[config.mk]
export PLATFORM = asap7
export DESIGN_NAME = fifo_sync_flat
export DESIGN_NICKNAME = d
export VERILOG_FILES = /design/src/rtl/fifo_sync_pkg.sv /design/src/rtl/fifo_sync_if.sv /design/src/rtl/fifo_sync_mem.sv /design/src/rtl/fifo_sync.sv /design/src/flat_wrapper.sv
export SDC_FILE = /design/constraint.sdc
export NUM_CORES = 1
export LEC_CHECK = 0
export ABC_AREA = 1
export BUFFER_PORTS_ARGS = -buffer_cell BUFx3_ASAP7_75t_R
export CELL_PAD_IN_SITES_DETAIL_PLACEMENT = 1
export CELL_PAD_IN_SITES_GLOBAL_PLACEMENT = 1
export CORE_AREA = 2 2 11.6 11.8
export CORNER = TC
export DETAILED_ROUTE_END_ITERATION = 16
export DIE_AREA = 0 0 13.6 13.8
export GPL_ROUTABILITY_DRIVEN = 0
export GPL_TIMING_DRIVEN = 0
export PLACE_DENSITY = 0.83
export SLEW_MARGIN = 40
export SYNTH_ARGS = -nofsm -noshare
export SYNTH_HDL_FRONTEND = slang
export SYNTH_SLANG_ARGS = --single-unit
[constraint.sdc]
# times in ps, capacitances in fF
create_clock -name clk -period 338 [get_ports clk]
set_clock_uncertainty 15 [all_clocks]
set_input_delay 0 -clock clk [delete_from_list [all_inputs] [get_ports clk]]
set_output_delay 0 -clock clk [all_outputs]
set_load 2 [all_outputs]
[src/rtl/fifo_sync_pkg.sv]
// fifo_sync_pkg: shared definitions for the parametrised synchronous FIFO.
//   - fwft_mode_e : output mode selector values for the FWFT parameter
//   - ptr_w()     : pointer width for a given depth
//   - cnt_w()     : occupancy counter width (must represent 0..DEPTH)
//   - is_pow2()   : depth legality helper
package fifo_sync_pkg;

    typedef enum int unsigned {
        FWFT_STD       = 0,  // registered read data, 1-cycle latency
        FWFT_SHOWAHEAD = 1   // head word presented combinationally
    } fwft_mode_e;

    function automatic int unsigned ptr_w(input int unsigned depth);
        return (depth < 2) ? 1 : $clog2(depth);
    endfunction

    function automatic int unsigned cnt_w(input int unsigned depth);
        return $clog2(depth) + 1;
    endfunction

    function automatic bit is_pow2(input int unsigned depth);
        return (depth != 0) && ((depth & (depth - 1)) == 0);
    endfunction

endpackage

[src/rtl/fifo_sync_if.sv]
// fifo_sync_if: data/handshake/status bundle between a FIFO and its user.
//   master : user side   - drives flush, din, write, read; observes status
//   slave  : FIFO side   - drives dout, empty, full, almost_*, count, overflow, underflow
interface fifo_sync_if
    import fifo_sync_pkg::*;
#(
    parameter int unsigned WIDTH = 4,
    parameter int unsigned DEPTH = 8
);
    localparam int unsigned CW = cnt_w(DEPTH);

    logic             flush;
    logic [WIDTH-1:0] din;
    logic             write;
    logic             read;
    logic [WIDTH-1:0] dout;
    logic             empty;
    logic             full;
    logic             almost_empty;
    logic             almost_full;
    logic [CW-1:0]    count;
    logic             overflow;
    logic             underflow;

    modport master (
        output flush, din, write, read,
        input  dout, empty, full, almost_empty, almost_full, count, overflow, underflow
    );

    modport slave (
        input  flush, din, write, read,
        output dout, empty, full, almost_empty, almost_full, count, overflow, underflow
    );

endinterface

[src/rtl/fifo_sync_mem.sv]
// fifo_mem: DEPTH x WIDTH storage array for fifo_sync.
//   clk      - write clock
//   we_i     - write enable
//   waddr_i  - write address
//   wdata_i  - write data
//   raddr_i  - read address (asynchronous read)
//   rdata_o  - read data
// Contents are intentionally not reset.
module fifo_mem #(
    parameter int unsigned WIDTH = 4,
    parameter int unsigned DEPTH = 8,
    parameter int unsigned AW    = 3
) (
    input  logic             clk,
    input  logic             we_i,
    input  logic [AW-1:0]    waddr_i,
    input  logic [WIDTH-1:0] wdata_i,
    input  logic [AW-1:0]    raddr_i,
    output logic [WIDTH-1:0] rdata_o
);

    logic [WIDTH-1:0] mem_q [DEPTH];

    always_ff @(posedge clk) begin
        if (we_i) begin
            mem_q[waddr_i] <= wdata_i;
        end
    end

    assign rdata_o = mem_q[raddr_i];

endmodule

[src/rtl/fifo_sync.sv]
// fifo_sync: parametrised single-clock FIFO.
//   clk    - sole clock
//   clr_n  - synchronous active-low reset
//   bus    - fifo_sync_if.slave: flush/din/write/read in;
//            dout, empty, full, almost_empty, almost_full, count, overflow, underflow out
// Priority each edge: reset > flush > read/write. All status flags are registered
// and computed from the next-state count, so none has a combinational input path.
module fifo_sync
    import fifo_sync_pkg::*;
#(
    parameter int unsigned WIDTH    = 4,
    parameter int unsigned DEPTH    = 8,
    parameter int unsigned AF_LEVEL = 6,
    parameter int unsigned AE_LEVEL = 1,
    parameter int unsigned FWFT     = 0
) (
    input logic        clk,
    input logic        clr_n,
    fifo_sync_if.slave bus
);

    localparam int unsigned AW = ptr_w(DEPTH);
    localparam int unsigned CW = cnt_w(DEPTH);

    if (!is_pow2(DEPTH) || DEPTH < 2) begin : g_bad_depth
        $error("fifo_sync: DEPTH must be a power of 2 and >= 2");
    end
    if (!(AE_LEVEL < AF_LEVEL && AF_LEVEL <= DEPTH)) begin : g_bad_levels
        $error("fifo_sync: require AE_LEVEL < AF_LEVEL <= DEPTH");
    end
    if (WIDTH < 1) begin : g_bad_width
        $error("fifo_sync: WIDTH must be >= 1");
    end

    logic [AW-1:0]    wr_ptr_q, wr_ptr_d;
    logic [AW-1:0]    rd_ptr_q, rd_ptr_d;
    logic [CW-1:0]    count_q, count_d;
    logic             empty_q, full_q, ae_q, af_q, ovf_q, udf_q;
    logic             rd_ok, wr_ok;
    logic             mem_we;
    logic [WIDTH-1:0] mem_rdata;

    always_comb begin
        rd_ok    = bus.read & ~empty_q;
        // A write while full lands only because a same-edge read frees a slot.
        wr_ok    = bus.write & (~full_q | rd_ok);
        wr_ptr_d = wr_ok ? wr_ptr_q + AW'(1) : wr_ptr_q;
        rd_ptr_d = rd_ok ? rd_ptr_q + AW'(1) : rd_ptr_q;
        count_d  = count_q;
        if (wr_ok && !rd_ok) begin
            count_d = count_q + CW'(1);
        end else if (rd_ok && !wr_ok) begin
            count_d = count_q - CW'(1);
        end
    end

    // Storage must not be disturbed by a request on a reset or flush edge.
    assign mem_we = wr_ok & clr_n & ~bus.flush;

    always_ff @(posedge clk) begin
        if (!clr_n || bus.flush) begin
            wr_ptr_q <= '0;
            rd_ptr_q <= '0;
            count_q  <= '0;
            empty_q  <= 1'b1;
            full_q   <= 1'b0;
            ae_q     <= 1'b1;
            af_q     <= 1'b0;
            ovf_q    <= 1'b0;
            udf_q    <= 1'b0;
        end else begin
            wr_ptr_q <= wr_ptr_d;
            rd_ptr_q <= rd_ptr_d;
            count_q  <= count_d;
            empty_q  <= (count_d == '0);
            full_q   <= (count_d == CW'(DEPTH));
            ae_q     <= (count_d <= CW'(AE_LEVEL));
            af_q     <= (count_d >= CW'(AF_LEVEL));
            ovf_q    <= bus.write & ~wr_ok;
            udf_q    <= bus.read & ~rd_ok;
        end
    end

    fifo_mem #(
        .WIDTH (WIDTH),
        .DEPTH (DEPTH),
        .AW    (AW)
    ) u_mem (
        .clk     (clk),
        .we_i    (mem_we),
        .waddr_i (wr_ptr_q),
        .wdata_i (bus.din),
        .raddr_i (rd_ptr_q),
        .rdata_o (mem_rdata)
    );

    if (FWFT == FWFT_SHOWAHEAD) begin : g_fwft
        assign bus.dout = mem_rdata;
    end else begin : g_std
        logic [WIDTH-1:0] dout_q;
        // Flush keeps the last delivered word; only reset clears it.
        always_ff @(posedge clk) begin
            if (!clr_n) begin
                dout_q <= '0;
            end else if (!bus.flush && rd_ok) begin
                dout_q <= mem_rdata;
            end
        end
        assign bus.dout = dout_q;
    end

    assign bus.count        = count_q;
    assign bus.empty        = empty_q;
    assign bus.full         = full_q;
    assign bus.almost_empty = ae_q;
    assign bus.almost_full  = af_q;
    assign bus.overflow     = ovf_q;
    assign bus.underflow    = udf_q;

endmodule
[src/flat_wrapper.sv]
// flat-port wrapper written by rule: the top's interface ports become plain ports
module fifo_sync_flat import fifo_sync_pkg::*;
#(
    parameter int unsigned WIDTH    = 4,
    parameter int unsigned DEPTH    = 8,
    parameter int unsigned AF_LEVEL = 6,
    parameter int unsigned AE_LEVEL = 1,
    parameter int unsigned FWFT     = 0
)
  (clk, clr_n, bus_flush, bus_din, bus_write, bus_read, bus_dout, bus_empty, bus_full, bus_almost_empty, bus_almost_full, bus_count, bus_overflow, bus_underflow);
  fifo_sync_if #(.WIDTH(WIDTH), .DEPTH(DEPTH)) bus_i ();
  input logic clk;
  input logic clr_n;
  input wire logic [$bits(bus_i.flush)-1:0] bus_flush;
  input wire logic [$bits(bus_i.din)-1:0] bus_din;
  input wire logic [$bits(bus_i.write)-1:0] bus_write;
  input wire logic [$bits(bus_i.read)-1:0] bus_read;
  output wire logic [$bits(bus_i.dout)-1:0] bus_dout;
  output wire logic [$bits(bus_i.empty)-1:0] bus_empty;
  output wire logic [$bits(bus_i.full)-1:0] bus_full;
  output wire logic [$bits(bus_i.almost_empty)-1:0] bus_almost_empty;
  output wire logic [$bits(bus_i.almost_full)-1:0] bus_almost_full;
  output wire logic [$bits(bus_i.count)-1:0] bus_count;
  output wire logic [$bits(bus_i.overflow)-1:0] bus_overflow;
  output wire logic [$bits(bus_i.underflow)-1:0] bus_underflow;
  assign bus_i.flush = bus_flush;
  assign bus_i.din = bus_din;
  assign bus_i.write = bus_write;
  assign bus_i.read = bus_read;
  assign bus_dout = bus_i.dout;
  assign bus_empty = bus_i.empty;
  assign bus_full = bus_i.full;
  assign bus_almost_empty = bus_i.almost_empty;
  assign bus_almost_full = bus_i.almost_full;
  assign bus_count = bus_i.count;
  assign bus_overflow = bus_i.overflow;
  assign bus_underflow = bus_i.underflow;
  fifo_sync #(.WIDTH(WIDTH), .DEPTH(DEPTH), .AF_LEVEL(AF_LEVEL), .AE_LEVEL(AE_LEVEL), .FWFT(FWFT)) u_core (.clk(clk), .clr_n(clr_n), .bus(bus_i));
endmodule
==> insert_results.sql <==
INSERT INTO impl_metrics (metric_group, metric, value, unit) VALUES
('sta', 'max_slew.worst_pin.slew', '110', 'ps'),
('logic_synthesis', 'synth_top_cells_by_area', 'DFFHQNx1_ASAP7_75t_R 36%, AO21x1_ASAP7_75t_R 8.6%, OAI21x1_ASAP7_75t_R 7.1%, NAND2x1_ASAP7_75t_R 7.0%, AOI21x1_ASAP7_75t_R 6.6%', ''),
('flow_run', 'cap_violations', '0', ''),
('placement', 'detailed_place_hpwl', '677', 'um'),
('cts', 'clock_transition_time_at_the_flip_flop_clock_pins_of_the_worst_setup_and_hold_paths', '45', 'ps'),
('finish', 'count_of_inserted_antenna_diode_cells', '0', ''),
('detailed_routing', 'drt-vias-per-instance', '6.46', ''),
('floorplan', 'fp.dieArea', '188', 'um2'),
('detailed_routing', 'drt.antenna.violating_nets', '0', ''),
('sta', 'final.period_utilization', '0.929', ''),
('grt', 'm2_usage', '0.129', ''),
('critical_path', 'worst-path-max-fanout', '10', ''),
('cts', 'tritoncts', 'done', ''),
('pwr', 'fin_total_pwr', '0.374', 'mW'),
('floorplan', 'core_area', '89.8', 'um2'),
('cts', 'postCtsSetupRepairBufs', '0', ''),
('sta', 'slew-limit-headroom', '0.655', ''),
('outcome', 'run_status', 'finished clean', ''),
('pwr', 'leakage', '44.6', 'nW'),
('detailed_routing', 'detailroute.via_count', '3022', ''),
('sta', 'rsz0062_at_grt', 'no', ''),
('critical_path', 'critical_path_class', 'flop to flop', ''),
('placement', 'port_buffers', '22', ''),
('logic_synthesis', 'synth-seq-area-share', '0.357', ''),
('grt', 'busiest_layer', 'M2', ''),
('floorplan', 'floorplan.rows', '35', ''),
('logic_synthesis', 'synth_fa_ha_area_frac', '0', ''),
('floorplan', 'floorplan.initialDensity', '0.474', ''),
('detailed_routing', 'drt_pre_antenna_iters', '2', ''),
('sta', 'final-setup-viol-count', '0', ''),
('logic_synthesis', 'postSynthCellCount', '341', ''),
('sta', 'time_the_final_worst_path_needs_with_i_o_delays_and_setup', '314', 'ps'),
('grt', 'groute.layer.m3.usage', '0.125', ''),
('grt', 'grt_max_degree', '15', ''),
('critical_path', 'crit_path_cell_trace', 'NAND2x2 -> AO21x2 -> INVx4 -> NAND2x2 -> NOR2x2 -> BUFx6f -> AO21x1 -> NAND2x2', ''),
('logic_synthesis', 'mappedNetlistNets', '350', ''),
('cts', 'cts_htree_levels', '2', ''),
('cts', 'cts-root-to-sink-buffers', '2', ''),
('grt', 'grt_pass1_vias', '3033', ''),
('cts', 'later_pin_clock_latency_in_the_skew_report', '59', 'ps'),
('cts', 'cts_resized', '0', ''),
('finish', 'fin_nets', '406', ''),
('sta', 'drv_slew', '0', ''),
('cts', 'cts_buffers', '5', ''),
('logic_synthesis', 'post-synth-top-count-cell', 'DFFHQNx1_ASAP7_75t_R', ''),
('grt', 'grt_overflow_total', '0', ''),
('logic_synthesis', 'async_flop_share', '0', ''),
('grt', 'grt_use_total', '0.0583', ''),
('critical_path', 'cp_data_arrival_time', '345', 'ps'),
('logic_synthesis', 'synth.avg_cell_area', '0.125', 'um2'),
('logic_synthesis', 'netlist_top_cells_count', '52 x DFFHQNx1_ASAP7_75t_R, 42 x AO21x1_ASAP7_75t_R, 42 x INVx1_ASAP7_75t_R', ''),
('logic_synthesis', 'synth_top_area_frac', '0.357', ''),
('detailed_routing', 'detail_route.iter0.violations', '52', ''),
('logic_synthesis', 'synth_simple_gate_area_share', '0.302', ''),
('logic_synthesis', 'synth_compound_area_frac', '0.241', ''),
('floorplan', 'floorplan.io_pins', '23', ''),
('logic_synthesis', 'flops_latches_synth', '52', ''),
('floorplan', 'die_height', '13.8', 'um'),
('critical_path', 'crit_required', '369', 'ps'),
('sta', 'fmaxAchievable', '3180', 'MHz'),
('critical_path', 'timing.critical_path.mode_cell', 'NAND2x2_ASAP7_75t_R', ''),
('critical_path', 'worst_setup_path_end_kind', 'flop', ''),
('placement', 'placement.setup.worst_slack', '29.5', 'ps'),
('sta', 'hold_viol', '0', ''),
('grt', 'grt_use_m4', '0.0149', ''),
('sta', 'post-route-worst-setup-slack', '23.9', 'ps'),
('grt', 'grt_pass1_wl', '1.44', 'mm'),
('critical_path', 'critPathSlowestCell', 'DFFHQNx1_ASAP7_75t_R', ''),
('min_path', 'min-delay-path-class', 'input pin to flop', ''),
('logic_synthesis', 'syn_area', '42.5', 'um2'),
('cts', 'clock_tree.root_cell', 'BUFx2_ASAP7_75t_R', '');
==> stage by stage <==
step,utilization,cells,hold slack [ps],instance area (um2)
global placement,0.518,433,7.12,46.5
detailed placement,0.518,433,7.16,46.5
floorplan,-,341,-11.7,42.5
CTS,0.547,468,4.53,49.1
global route,0.547,468,4.72,49.1
finish,0.547,468,5.31,49.1
==> final cells by class <==
| cell class | instances | area, um2 |
|---|---|---|
| multi-input combinational | 226 | 23.6 |
| clock buffer | 8 | 0.627 |
| inverter | 47 | 2.16 |
| sequential | 52 | 15.2 |
| tap | 70 | 2.04 |
| buffer | 16 | 1.63 |
| fill | 664 | 40.7 |
| timing repair buffer | 49 | 3.89 |
==> registers in the layout, summed over array words and instances, names as in the netlist <==
name                     count
u_core.bus.count             4
u_core.bus.almost_full       1
u_core.bus.empty             1
u_core.bus.full              1
u_core.bus.underflow         1
u_core.rd_ptr_q              3
u_core.bus.dout              4
u_core.bus.overflow          1
u_core.bus.almost_empty      1
u_core.wr_ptr_q              3
u_core.u_mem.mem_q          32
==> routing by layer <==
| layer | vias to the layer above | wire length [um] | share of wire |
|---|---|---|---|
| M4 | 13 | 51 | 0.057 |
| M1 | 1261 | - | - |
| M7 | - | 0 | 0 |
| M2 | 1659 | 365 | 0.41 |
| M3 | 89 | 462 | 0.52 |
| M6 | 0 | 0 | 0 |
| M5 | 0 | 12 | 0.013 |
==> report_power, final <==
group          switching [mW]  internal (mW)  total, mW  leakage (nW)
logic                  0.0446         0.0385     0.0832          32.6
clock network          0.0568         0.0263     0.0830         0.614
registers             0.00814          0.200      0.208          11.4
==> path summary, 6_finish.rpt <==
| check | startpoint | end | slack (ps) | cells after the start |
|---|---|---|---|---|
| hold / removal | bus_read | u_core.bus.underflow$_SDFF_PP0_ | 5 | 6 |
| hold reg to reg | u_core.u_mem.mem_q[0][2]$_DFFE_PP_ | u_core.u_mem.mem_q[0][2]$_DFFE_PP_ | 48 | 2 |
| setup / recovery | u_core.bus.empty$_SDFF_PP1_ | u_core.u_mem.mem_q[1][1]$_DFFE_PP_ | 24 | 8 |
| setup reg to reg | u_core.bus.empty$_SDFF_PP1_ | u_core.u_mem.mem_q[1][1]$_DFFE_PP_ | 24 | 8 |
==> timing repair <==
item	4_1_cts	5_1_grt
hold buffers	27	0
endpoints found under the hold margin	48	0
setup endpoints to repair	0	0
==> critical path: cells and delay by family (launching register included) <==
family	cells	cell delay, ps
flip-flops	1	69
AO/OA/AOI/OAI	2	71
buffers and inverters	2	44
AND/OR/NAND/NOR	4	95
==> cells by family after synthesis <==
logic type      count (synthesis)
xor+xnor                        3
compound gates                 99
buf+inv                        63
simple gates                  124
flops                          52
==> layout by cell type (no fill, tap or decap), types with 4 or more instances in the layout <==
cell type | Yosys | layout
AO21x2_ASAP7_75t_R | 4 | 4
BUFx3_ASAP7_75t_R | 1 | 23
OR5x1_ASAP7_75t_R | 15 | 15
AO21x1_ASAP7_75t_R | 42 | 42
NAND2x2_ASAP7_75t_R | 12 | 12
BUFx2_ASAP7_75t_R | 12 | 46
AOI21x1_ASAP7_75t_R | 24 | 24
NOR2x1_ASAP7_75t_R | 30 | 30
DFFHQNx1_ASAP7_75t_R | 52 | 52
NAND2x1_ASAP7_75t_R | 34 | 34
OR4x1_ASAP7_75t_R | 16 | 16
OAI21x1_ASAP7_75t_R | 26 | 26
INVx2_ASAP7_75t_R | 4 | 4
INVx1_ASAP7_75t_R | 42 | 42
AND3x1_ASAP7_75t_R | 5 | 5
(Power assumes the default switching activity.)
